===== src/rtl/dst_pkg.sv =====
// Shared defaults and FSM state encoding for the denormalize_stream slice.
package dst_pkg;
  localparam int DST_IN_W  = 16;
  localparam int DST_OUT_W = 24;
  localparam int DST_SHIFT = 14;

  typedef enum logic [0:0] {
    ST_FILL = 1'b0,
    ST_HOLD = 1'b1
  } dst_state_e;
endpackage


===== src/rtl/denorm_elem.sv =====
// One coefficient scaled by 2^SHIFT and reduced to OUT_W bits.
// DENORM_SAT_EN selects saturation with a clip flag; otherwise the result wraps.
module denorm_elem
  import dst_pkg::*;
#(
  parameter int IN_W  = DST_IN_W,
  parameter int OUT_W = DST_OUT_W,
  parameter int SHIFT = DST_SHIFT
) (
  input  logic signed [IN_W-1:0]  i_x,
  output logic signed [OUT_W-1:0] o_y,
  output logic                    o_clip
);
  localparam int WW = IN_W + SHIFT;

  logic signed [WW-1:0] w_wide;
  assign w_wide = {i_x, {SHIFT{1'b0}}};

  generate
    if (WW > OUT_W) begin : g_reduce
`ifdef DENORM_SAT_EN
      // Value fits only when every bit above the OUT_W sign bit copies it.
      logic [WW-OUT_W:0] w_top;
      logic              w_ovf;
      assign w_top  = w_wide[WW-1:OUT_W-1];
      assign w_ovf  = ~((&w_top) | ~(|w_top));
      assign o_clip = w_ovf;
      always_comb begin
        if (w_ovf) begin
          o_y = w_wide[WW-1] ? {1'b1, {(OUT_W-1){1'b0}}} : {1'b0, {(OUT_W-1){1'b1}}};
        end else begin
          o_y = w_wide[OUT_W-1:0];
        end
      end
`else
      assign o_y    = w_wide[OUT_W-1:0];
      assign o_clip = 1'b0;
`endif
    end else begin : g_extend
      assign o_y    = OUT_W'(w_wide);
      assign o_clip = 1'b0;
    end
  endgenerate
endmodule


===== src/rtl/denormalize_stream.sv =====
// Collects four rows into a scaled 4x4 block and presents it with a valid/ready handshake.
// Optional saturation is enabled by defining DENORM_SAT_EN.
module denormalize_stream
  import dst_pkg::*;
#(
  parameter int IN_W  = DST_IN_W,
  parameter int OUT_W = DST_OUT_W,
  parameter int SHIFT = DST_SHIFT
) (
  input  logic                    clk,
  input  logic                    rst,
  input  logic                    in_valid,
  output logic                    in_ready,
  input  logic signed [IN_W-1:0]  in_row    [0:3],
  output logic                    out_valid,
  input  logic                    out_ready,
  output logic signed [OUT_W-1:0] out_block [0:3][0:3],
  output logic                    out_sat
);
  dst_state_e              r_state;
  logic [1:0]              r_cnt;
  logic                    r_sat;
  logic signed [OUT_W-1:0] r_block [0:3][0:3];

  logic signed [OUT_W-1:0] w_elem [0:3];
  logic [3:0]              w_clip;
  logic                    w_accept;
  logic                    w_release;

  generate
    for (genvar c = 0; c < 4; c++) begin : g_col
      denorm_elem #(
        .IN_W (IN_W),
        .OUT_W(OUT_W),
        .SHIFT(SHIFT)
      ) u_elem (
        .i_x   (in_row[c]),
        .o_y   (w_elem[c]),
        .o_clip(w_clip[c])
      );
    end
  endgenerate

  assign w_accept  = in_valid && (r_state == ST_FILL);
  assign w_release = out_ready && (r_state == ST_HOLD);

  // The row counter wraps 3 -> 0 on the fourth row, so it already reads 0 in HOLD.
  always_ff @(posedge clk or posedge rst) begin
    if (rst) begin
      r_state <= ST_FILL;
      r_cnt   <= 2'd0;
      r_sat   <= 1'b0;
      for (int r = 0; r < 4; r++) begin
        for (int c = 0; c < 4; c++) begin
          r_block[r][c] <= '0;
        end
      end
    end else if (w_accept) begin
      for (int c = 0; c < 4; c++) begin
        r_block[r_cnt][c] <= w_elem[c];
      end
      r_cnt <= r_cnt + 2'd1;
      r_sat <= r_sat | (|w_clip);
      if (r_cnt == 2'd3) begin
        r_state <= ST_HOLD;
      end
    end else if (w_release) begin
      r_state <= ST_FILL;
      r_sat   <= 1'b0;
    end
  end

  assign in_ready  = (r_state == ST_FILL);
  assign out_valid = (r_state == ST_HOLD);
  assign out_sat   = r_sat;
  assign out_block = r_block;
endmodule


===== config.mk =====
export PLATFORM = ihp-sg13g2
export DESIGN_NAME = denormalize_stream
export DESIGN_NICKNAME = d
export VERILOG_FILES = /design/src/rtl/dst_pkg.sv /design/src/rtl/denorm_elem.sv /design/src/rtl/denormalize_stream.sv
export SDC_FILE = /design/constraint.sdc
export NUM_CORES = 1
export LEC_CHECK = 0
export BUFFER_PORTS_ARGS = -buffer_cell sg13g2_buf_2
export CAP_MARGIN = 10
export CORE_AREA = 22 22 232 235
export CTS_CLUSTER_SIZE = 6
export DETAILED_ROUTE_END_ITERATION = 10
export DIE_AREA = 0 0 254 257
export RECOVER_POWER = 50
export SYNTH_ARGS = -nofsm -noshare
export SYNTH_HDL_FRONTEND = slang
export SYNTH_SLANG_ARGS = --single-unit
export TNS_END_PERCENT = 100

===== constraint.sdc =====
create_clock -name clk -period 3.92 [get_ports clk]
set_clock_uncertainty 0.15 [all_clocks]
set_input_delay 0.784 -clock clk [delete_from_list [all_inputs] [get_ports clk]]
set_output_delay 0.784 -clock clk [all_outputs]
set_load 0.01 [all_outputs]

## Word level (Yosys, flattened, before mapping)

Index checks and enable logic that the tools add are counted.

| word-level totals | value |
|---|---|
| register bits after elaboration | 388 |
| input port bits | 68 |
| output and inout port bits | 387 |

| cells by class | value |
|---|---|
| add/sub/neg operators | 1 |
| magnitude comparators | 2 |
| equality and inequality tests | 2 |
| multiplexer cells | 16 |
| bitwise operators | 3 |
| reductions and logical operators | 6 |

Operators with widths:

| cell | count |
|---|---|
| 384-bit bitwise mux | 4 |
| 96-bit demux with 2-bit select | 4 |
| 96-bit two-way mux | 1 |
| 72-bit two-way mux | 1 |
| 48-bit two-way mux | 1 |
| 24-bit two-way mux | 1 |
| 1-bit two-way mux | 4 |
| 2-bit AND reduction | 2 |
| 3-bit >= comparator, second input constant | 1 |
| 1-bit logical AND | 3 |
| 3-bit by 1-bit less-than comparator with 1-bit output, second input constant | 1 |
| 2-bit NOT with 3-bit output | 1 |
| 2-bit by 1-bit adder with 2-bit output, second input constant | 1 |
| 2-bit == test, second input constant | 1 |
| 2-bit by 1-bit inequality test with 1-bit output, second input constant | 1 |
| 1-bit NOT | 2 |
| 2-bit nonzero test | 1 |

## Logic depth before layout (Yosys ltp)

Gate-level depths: netlist of run 1.

| depth | value |
|---|---|
| depth after elaboration | 9 |
| mapped depth | 5 |
| mapped depth without buffers | 3 |

## By module

Synthesis of run 1 repeated with hierarchy kept, for this count alone.

| unflattened totals | value |
|---|---|
| cell total of the unflattened synthesis | 938 |
| area total of the unflattened synthesis | 28,177.6 sq um |

Modules (own cells, without submodules):

| module | instances | cells an instance | area an instance (sq um) | sequential area each (sq um) |
|---|---|---|---|---|
| denormalize_stream | 1 | 834 | 27,422.8 | 19,007.7 |
| denorm_elem | 4 | 26 | 188.7 | 0.0 |

## Least setup slack after synthesis of run 1

OpenSTA, ideal clock, no wires.

| path | value |
|---|---|
| path kind | input-to-reg |
| from | input port in_valid |
| to | register r_block, in the netlist out_block[206] |
| data arrival time | 1.353 ns |
| path slack | 2.295 ns |
| cell stages on the path | 4 |
| path buffers | 1 |
| cell sequence | nand3b_1 nor2_2 buf_8 mux2_1 |

| on the way | value |
|---|---|
| cells in the longest elaborated chain, start to end | 1 |

RTL lines:

| element | line | source |
|---|---|---|
| start, declared | denormalize_stream.sv:12 | `input logic in_valid,` |
| 1-bit logical AND | denormalize_stream.sv:44 | `assign w_accept = in_valid && (r_state == ST_FILL);` |
| end signal, assigned by index | denormalize_stream.sv:60 | `r_block[r_cnt][c] <= w_elem[c];` |
| end, declared | denormalize_stream.sv:23 | `logic signed [OUT_W-1:0] r_block [0:3][0:3];` |

Every way passes these cells.
A chain may end at the register's enable or synchronous reset.

## Worst setup path in the final report of run 1

| path | value |
|---|---|
| from | input port in_valid |
| to | register r_block, in the netlist out_block[211] |

The elaborated chain is that of the path after synthesis.

==> results of run 1 <==
## flip-flops by register name, summed over array words and instances (netlist names)
| register | flops |
|---|---|
| out_valid | 1 |
| r_cnt | 2 |
| out_block | 160 |
## stage by stage
stage | utilization [%] | power (W) | area, um^2 | setup slack (ns)
after floorplan | - | 0.00475 | 14700 | 0.00506
after detailed placement | 33.5 | 0.00557 | 14900 | 1.47
after global placement | 33.5 | 0.00554 | 14900 | 1.49
after global routing | 36.3 | 0.00746 | 16100 | 1.55
after CTS | 36.9 | 0.00735 | 16400 | 1.85
final | 36.3 | 0.00713 | 16100 | 1.77
## per-layer routing
metal | share of wire (%) | GRT usage [%]
Metal2 | 52 | 15.1
Metal4 | 0.99 | 0.0745
Metal3 | 47 | 10.8
Metal5 | 0 | 0
## cell families after synthesis
group	synth area share (%)
other	0.0554
and+or+nand+nor	0.748
DFF	61.0
muxes	22.2
buffers and inverters	15.8
xor gates and xnor gates	0.222
## path summary, 6_finish.rpt
kind | start | slack, ns | end | cells past startpoint
setup reg to reg | out_valid$_DFFE_PP0P_ | 2.00 | out_block[211]$_DFFE_PP0P_ | 5
hold reg to reg | out_block[167]$_DFFE_PP0P_ | 0.16 | out_block[167]$_DFFE_PP0P_ | 1
min in group asynchronous | rst | 0.63 | r_cnt[0]$_DFFE_PP0P_ | 2
max in group asynchronous | rst | 1.99 | out_block[14]$_DFFE_PP0P_ | 6
hold / removal | out_block[167]$_DFFE_PP0P_ | 0.16 | out_block[167]$_DFFE_PP0P_ | 1
setup / recovery | in_valid | 1.77 | out_block[211]$_DFFE_PP0P_ | 6
## where the power goes
part / internal, W / switching [W]
sequential: 0.00341 / 0.000273
clock: 0.00121 / 0.000549
combinational: 0.000865 / 0.000820
total: 0.00549 / 0.00164
## cells in the mapped netlist, drive strengths merged
cell type  count
nand2b         3
tielo          1
or3            1
nor2b          1
xnor2          2
and3           1
buf          244
nor2           1
inv            2
nand3b         2
dfrbpq       163
mux2         160
## area by class of cell
class                           count  area share, %
Inverter                            2         0.0675
Multi-Input combinational cell    171           18.8
Clock inverter                      3          0.101
Clock buffer                       49           9.32
Tie cell                          225           10.1
Sequential cell                   163           49.5
Timing Repair Buffer              253           12.1
==> flow_summary_export.csv, run 1 <==
group,metric,value,unit
status,outcome,"finished with violations",
status,violations,"max-fanout violations",
critical_path,max_stage_delay,0.36,ns
drt,viasPerCell,4.78,
timing,finalSetupViolations,0,
timing,final_max_slew_viol_count,0,
floorplanning,core-area,0.0444,mm^2
timing,fin_crit_sh,54.7,%
synthesis,ys_seq_area_share,61.0,%
cts,cts_root_buf,"buf_8",
cts,clockBufferDepth,3,
floorplanning,dieArea,0.0653,mm^2
final_layout,regArea,0.00799,mm^2
critical_path,critPathMaxFanout,8,
critical_path,critical_path_class,"input pin to flip-flop",
global_route,grt_max_degree,17,
floorplanning,start_util,29.5,%
placed_design,gp_congestion,0.628,
final_layout,syn2layout_area_growth,23.3,%
cts,clk_latency,0.37,ns
synthesis,yosys.area.top_type_share,61.0,%
cts,cts_setup_buffers,0,
drt,ant_nets,0,
critical_path,cp.arrival,2.24,ns
final_layout,mostFrequentLayoutCell,"tielo",
floorplanning,die_y,257,um
critical_path,critPathSlowestCell,"nor2_1",
drt,drtIter0Drc,121,
power_and_ir_drop,ir_drop,0.00464,V
synthesis,syn_area,0.0131,mm^2
timing,period_needed,2.15,ns
global_route,grt_pass1_wl,44200,um
drt,routed-wl-metal3,15200,um
cts,cts-resized-gates,0,
drt,num_vias,4142,
placed_design,placedCellCount,814,
flow_run,drv_cap,0,
timing,finalHoldViolations,0,
cts,htreeDepth,5,
critical_path,worst-path-buf-inv,3,
cts,numCtsBuffers,49,
synthesis,synth_top_area_cell,"dfrbpq_1",
synthesis,synthCells,581,
global_route,grt_overflow,0,
final_layout,nFillCells,2744,
critical_path,crit_chain,"buf_1 > nand3b_1 > nor2_1 > buf_1 > buf_1 > mux2_1",
critical_path,required,4.01,ns
timing,fin_setup_tns,0,ns
critical_path,cpMostUsedCell,"buf_1",
cts,clock_sinks,163,
final_layout,fin_cells,866,
timing,drv_fanout,1,
synthesis,synth_area_per_cell,22.5,um^2
global_route,grt_pass1_vias,4829,
synthesis,ys_types,15,
critical_path,cp-end-kind,"flip-flop",
final_layout,diodes,0,
power_and_ir_drop,p_leak,1870,nW
drt,drc,0,
global_route,grt_usage,6.38,%
final_layout,drive_gt1_share,13.5,%
timing,grt_setup_unrepaired,"false",
final_layout,layout_common_cells,"225 x tielo, 185 x buf_1, 163 x dfrbpq_1",
timing,max_slew_margin,82.9,%
placed_design,place_hpwl,26700,um
timing,fmax,466,MHz
floorplanning,ioPinCount,455,
drt,wl_metal4,322,um
drt,drt_first_pass_iters,4,
final_layout,fin_nets,933,
min_path,hp-class,"flip-flop to flip-flop",
drt,wl_per_cell,37.5,um
drt,wl_metal2,17000,um
timing,tightest_slew,0.428,ns
cts,cts.clk_slew.worst_paths,0.02,ns
power_and_ir_drop,power.density,442,mW/mm^2
synthesis,synthTopCellsByArea,"dfrbpq_1 61%, mux2_1 22%, buf_1 12%, buf_8 3.1%, xnor2_1 0.22%",
cts,cts_hold_buf,0,
drt,routed_wl,32500,um
global_route,antenna_found_initial,0,
floorplanning,num_rows,56,
synthesis,yosys_warnings,1,
placed_design,numPortBuffers,205,
synthesis,synth-seq-cells,163,
floorplanning,taps,0,
final_layout,multi_input_comb_area,0.00303,mm^2
floorplanning,die_w,254,um
timing,whs,0.161,ns
critical_path,cp_top_family,"buffers and inverters",
critical_path,start_kind,"input pin",
cts,cts_tree,"done",
Note: power is estimated with default switching activity, not from simulation.
==> run 2, diff against run 1 <==
==> constraint.sdc (replaced) <==
create_clock -name clk -period 2.2 [get_ports clk]
set_clock_uncertainty 0.15 [all_clocks]
set_input_delay 0.44 -clock clk [delete_from_list [all_inputs] [get_ports clk]]
set_output_delay 0.44 -clock clk [all_outputs]
set_load 0.01 [all_outputs]
==> flow_summary_export.csv, run 2 (synthesized netlist as in run 1, its figures left out) <==
group,metric,value,unit
status,outcome,"finished with violations",
status,violations,"max-fanout violations",
critical_path,cp.arrival,1.66,ns
final_layout,drive_gt1_share,21.8,%
flow_run,drv_cap,0,
cts,clk_latency,0.37,ns
min_path,worstHoldStart,"out_ready",
timing,finalHoldViolations,0,
final_layout,diodes,0,
critical_path,endpoint,"out_block[212]$_DFFE_PP0P_",
global_route,grt_pass1_vias,4979,
critical_path,reg2reg_depth,5,
placed_design,numPortBuffers,205,
drt,wl_metal4,193,um
critical_path,cpMostUsedCell,"buf_1",
drt,num_vias,4198,
drt,ant_nets,0,
final_layout,fin_nets,942,
timing,grt_setup_unrepaired,"false",
drt,routed_wl,32600,um
final_layout,mostFrequentLayoutCell,"tielo",
timing,fmax,638,MHz
final_layout,largest_reg_flops,160,
critical_path,required,2.29,ns
floorplanning,taps,0,
critical_path,critPathMaxFanout,8,
cts,cts_tree,"done",
power_and_ir_drop,p_int,0.00992,W
power_and_ir_drop,pwr-share-comb,24.6,%
timing,period_needed,1.57,ns
cts,htreeDepth,5,
timing,drv_fanout,1,
floorplanning,num_rows,56,
final_layout,nFillCells,2725,
final_layout,syn2layout_area_growth,25.0,%
timing,final_max_slew_viol_count,0,
floorplanning,ioPinCount,455,
critical_path,cp-end-kind,"flip-flop",
floorplanning,dieArea,0.0653,mm^2
cts,clock_sinks,163,
floorplanning,start_util,29.5,%
global_route,grt_usage,6.44,%
critical_path,rrSetupSlack,0.63,ns
floorplanning,core-area,0.0444,mm^2
critical_path,worstReg2RegEnd,"out_block[212]$_DFFE_PP0P_",
floorplanning,die_y,257,um
placed_design,place_hpwl,26900,um
cts,cts_hold_buf,0,
floorplanning,die_w,254,um
timing,fin_setup_tns,0,ns
critical_path,start_kind,"flip-flop",
timing,tightest_slew,0.356,ns
drt,drtIter0Drc,168,
cts,numCtsBuffers,49,
critical_path,r2r-start,"out_valid$_DFFE_PP0P_",
critical_path,max_stage_delay,0.30,ns
critical_path,crit_chain,"nand3b_1 > nor2_1 > buf_1 > buf_1 > mux2_1",
timing,fin_crit_sh,71.3,%
drt,wl_metal2,16900,um
placed_design,gp_congestion,0.624,
drt,drc,0,
power_and_ir_drop,pwr-share-clk,24.4,%
final_layout,fin_cells,875,
drt,wl_per_cell,37.3,um
placed_design,placedCellCount,823,
timing,max_slew_margin,85.8,%
power_and_ir_drop,switching_power,0.00296,W
cts,cts.clk_slew.worst_paths,0.03,ns
global_route,antenna_found_initial,0,
power_and_ir_drop,switching_share,23.0,%
critical_path,crit_start,"out_valid$_DFFE_PP0P_",
final_layout,layout_common_cells,"225 x tielo, 163 x dfrbpq_1, 160 x mux2_1",
cts,cts_setup_buffers,0,
cts,cts_root_buf,"buf_8",
power_and_ir_drop,power.density,787,mW/mm^2
power_and_ir_drop,ir_drop,0.00653,V
global_route,grt_max_degree,17,
drt,drt_first_pass_iters,4,
global_route,grt_pass1_wl,45100,um
drt,viasPerCell,4.80,
drt,routed-wl-metal3,15500,um
global_route,grt_overflow,0,
critical_path,critPathSlowestCell,"buf_1",
power_and_ir_drop,p_leak,1860,nW
cts,cts-resized-gates,0,
power_and_ir_drop,seqPwrFrac,51.0,%
min_path,hp-class,"input pin to flip-flop",
critical_path,critical_path_class,"flip-flop to flip-flop",
cts,clockBufferDepth,3,
timing,finalSetupViolations,0,
==> run 2: changes by cell type in the layout (fill, tap and decap cells not counted) <==
cell	change
buf_1	-65
buf_4	+2
buf_2	+71
buf_8	+1
==> run 2: per-layer routing <==
layer	part of all wire (%)	vias to the layer above	GRT usage (%)
Metal1	-	2211	-
Metal2	52	1964	14.8
Metal3	48	23	11.2
Metal4	0.59	0	0.0677
Metal5	0	-	0
==> run 2: worst min-delay path by stage <==
stage,endpoint,slack [ns],depth (start not counted)
finish,out_valid$_DFFE_PP0P_,0.11,3
global route,out_block[279]$_DFFE_PP0P_,0.05,2
CTS,out_block[214]$_DFFE_PP0P_,0.10,2
detailed placement,r_cnt[0]$_DFFE_PP0P_,0.16,1
global placement,r_cnt[0]$_DFFE_PP0P_,0.15,1
floorplan,r_cnt[0]$_DFFE_PP0P_,0.14,1
==> run 2: power by group through the flow <==
stage	Combinational, W	Clock, W	Sequential [W]
2_1_floorplan	0.00161	0	0.00681
3_3_place_gp	0.00332	0	0.00658
3_5_place_dp	0.00334	0	0.00661
4_1_cts	0.00334	0.00318	0.00660
5_1_grt	0.00343	0.00333	0.00670
6_report	0.00317	0.00314	0.00657
==> run 2: worst max-delay path: cells and delay by family, from the launching register on <==
kind | cells | cell delay [ns]
buffers and inverters | 2 | 0.56
AND/OR/NAND/NOR | 2 | 0.27
multiplexers | 1 | 0.22
flip-flops | 1 | 0.23
==> run 2: final cells by class <==
type / instances / area, um^2 / share of cell area [%]
Sequential cell: 163 / 7990 / 48.8
Multi-Input combinational cell: 171 / 3030 / 18.5
Timing Repair Buffer: 262 / 2180 / 13.4
Tie cell: 225 / 1630 / 9.98
Clock buffer: 49 / 1500 / 9.19
Clock inverter: 3 / 16.3 / 0.0998
Inverter: 2 / 10.9 / 0.0665
==> run 2: stage by stage <==
stage	instance area, um^2	hold slack, ns	setup WS, ns	power (W)	utilization, %
floorplan	14700	0.136	0.690	0.00842	-
global placement	15000	0.155	0.468	0.00991	33.8
detailed placement	15000	0.158	0.470	0.00995	33.8
CTS	16500	0.101	0.710	0.0131	37.2
global route	16400	0.0519	0.385	0.0135	36.8
finish	16400	0.114	0.632	0.0129	36.8
==> run 3, diff against run 2 <==
==> constraint.sdc (replaced) <==
create_clock -name clk -period 1.5 [get_ports clk]
set_clock_uncertainty 0.15 [all_clocks]
set_input_delay 0.3 -clock clk [delete_from_list [all_inputs] [get_ports clk]]
set_output_delay 0.3 -clock clk [all_outputs]
set_load 0.01 [all_outputs]
==> flow_summary_export.csv, run 3 (synthesized netlist as in run 1, its figures left out) <==
group,metric,value,unit
floorplanning,die_y,257,um
global_route,grt_usage,6.66,%
cts,clock_sinks,163,
final_layout,syn2layout_area_growth,31.2,%
final_layout,diodes,0,
drt,wl_per_cell,36.6,um
floorplanning,taps,0,
critical_path,required,1.59,ns
global_route,grt_overflow,0,
drt,drt_first_pass_iters,4,
floorplanning,start_util,29.5,%
timing,fin_setup_tns,0,ns
critical_path,cp-end-kind,"flip-flop",
timing,fin_crit_sh,93.5,%
floorplanning,die_w,254,um
power_and_ir_drop,p_leak,1840,nW
critical_path,start_kind,"input pin",
drt,viasPerCell,4.79,
cts,cts_root_buf,"buf_8",
final_layout,nFillCells,2679,
floorplanning,num_rows,56,
cts,cts.clk_slew.worst_paths,0.03,ns
power_and_ir_drop,power,0.0191,W
cts,htreeDepth,5,
critical_path,cp.arrival,1.50,ns
global_route,grt_max_degree,17,
timing,drv_fanout,1,
drt,ant_nets,0,
critical_path,critical_path_class,"input pin to flip-flop",
drt,routed_wl,33600,um
status,violations,"max-fanout violations",
cts,clk_latency,0.37,ns
timing,final_max_slew_viol_count,0,
floorplanning,core-area,0.0444,mm^2
critical_path,critPathMaxFanout,8,
cts,cts_tree,"done",
final_layout,fin_nets,986,
placed_design,place_hpwl,27000,um
min_path,hp-class,"input pin to flip-flop",
drt,drtIter0Drc,171,
drt,num_vias,4401,
timing,grt_setup_unrepaired,"false",
timing,fmax,713,MHz
power_and_ir_drop,power.density,1110,mW/mm^2
timing,finalSetupViolations,0,
timing,period_needed,1.40,ns
flow_run,drv_cap,0,
timing,max_slew_margin,90.3,%
final_layout,layout_common_cells,"225 x tielo, 163 x dfrbpq_1, 160 x mux2_1",
status,outcome,"finished with violations",
global_route,grt_pass1_vias,5140,
floorplanning,ioPinCount,455,
cts,clockBufferDepth,3,
drt,drc,0,
final_layout,mostFrequentLayoutCell,"tielo",
final_layout,drive_gt1_share,21.7,%
timing,finalHoldViolations,0,
placed_design,gp_congestion,0.629,
global_route,antenna_found_initial,0,
placed_design,numPortBuffers,205,
floorplanning,dieArea,0.0653,mm^2
cts,numCtsBuffers,49,
final_layout,largest_reg_flops,160,
cts,cts-resized-gates,0,
timing,tightest_slew,0.243,ns
power_and_ir_drop,ir_drop,0.00977,V
global_route,grt_pass1_wl,46500,um
## run 3: changes by cell type in the layout (fill, tap and decap cells not counted)
| cell | change |
|---|---|
| buf_8 | +6 |
| buf_1 | -2 |
| nor2_1 | -1 |
| nor2_2 | +1 |
| dlygate4sd3_1 | +39 |
| buf_4 | +7 |
| buf_2 | -6 |
## run 3: through the flow
stage | utilization (%) | setup WS, ns | hold slack [ns] | instances | cell area [um^2]
6_report | 38.7 | 0.0975 | 0.0227 | 919 | 17200
3_5_place_dp | 34.2 | 0.0244 | 0.158 | 827 | 15200
4_1_cts | 39.1 | 0.0184 | 0.00107 | 918 | 17400
2_1_floorplan | - | 0.130 | 0.136 | 805 | 14700
5_1_grt | 38.7 | 0.00198 | 0.00429 | 919 | 17200
3_3_place_gp | 34.2 | 0.0615 | 0.154 | 826 | 15200
## run 3: final timing paths
kind	cells after the start	end	slack, ns	startpoint
setup / recovery	7	out_block[185]$_DFFE_PP0P_	0.1	in_valid
hold / removal	2	out_block[283]$_DFFE_PP0P_	0.02	in_row[53]
setup reg to reg	5	out_block[234]$_DFFE_PP0P_	0.21	out_valid$_DFFE_PP0P_
hold reg to reg	1	r_cnt[0]$_DFFE_PP0P_	0.16	r_cnt[0]$_DFFE_PP0P_
max in group asynchronous	5	out_block[46]$_DFFE_PP0P_	0.40	rst
min in group asynchronous	3	out_block[350]$_DFFE_PP0P_	0.33	rst
## run 3: worst max-delay path: stages
cell           delay (ns)
dlygate4sd3_1        0.36
buf_2                0.10
nor2b_1              0.12
nand3b_1             0.13
buf_4                0.14
buf_2                0.17
mux2_1               0.17
## run 3: what timing repair did
action / in CTS / in global routing
setup buffers: 0 / 1
hold buffers: 39 / 0
hold endpoints to repair: 145 / 0
endpoints found under the setup margin: 0 / 8
## run 3: metal layers
metal	track usage [%]	up-vias	wire length, um
Metal2	15.9	2069	17800
Metal5	0	-	0
Metal1	-	2300	-
Metal4	0.0271	0	222
Metal3	11.3	32	15600
## run 3: layout make-up
type	count	area (um^2)	share of cell area, %
Sequential cell	163	7990	46.5
Multi-Input combinational cell	171	3030	17.6
Timing Repair Buffer	306	3000	17.4
Tie cell	225	1630	9.51
Clock buffer	49	1500	8.76
Clock inverter	3	16.3	0.0951
Inverter	2	10.9	0.0634
## run 3: power by group
| group | switching (W) | total, W | internal [W] |
|---|---|---|---|
| clock network | 0.00145 | 0.00462 | 0.00317 |
| logic | 0.00222 | 0.00484 | 0.00262 |
| registers | 0.000722 | 0.00963 | 0.00891 |
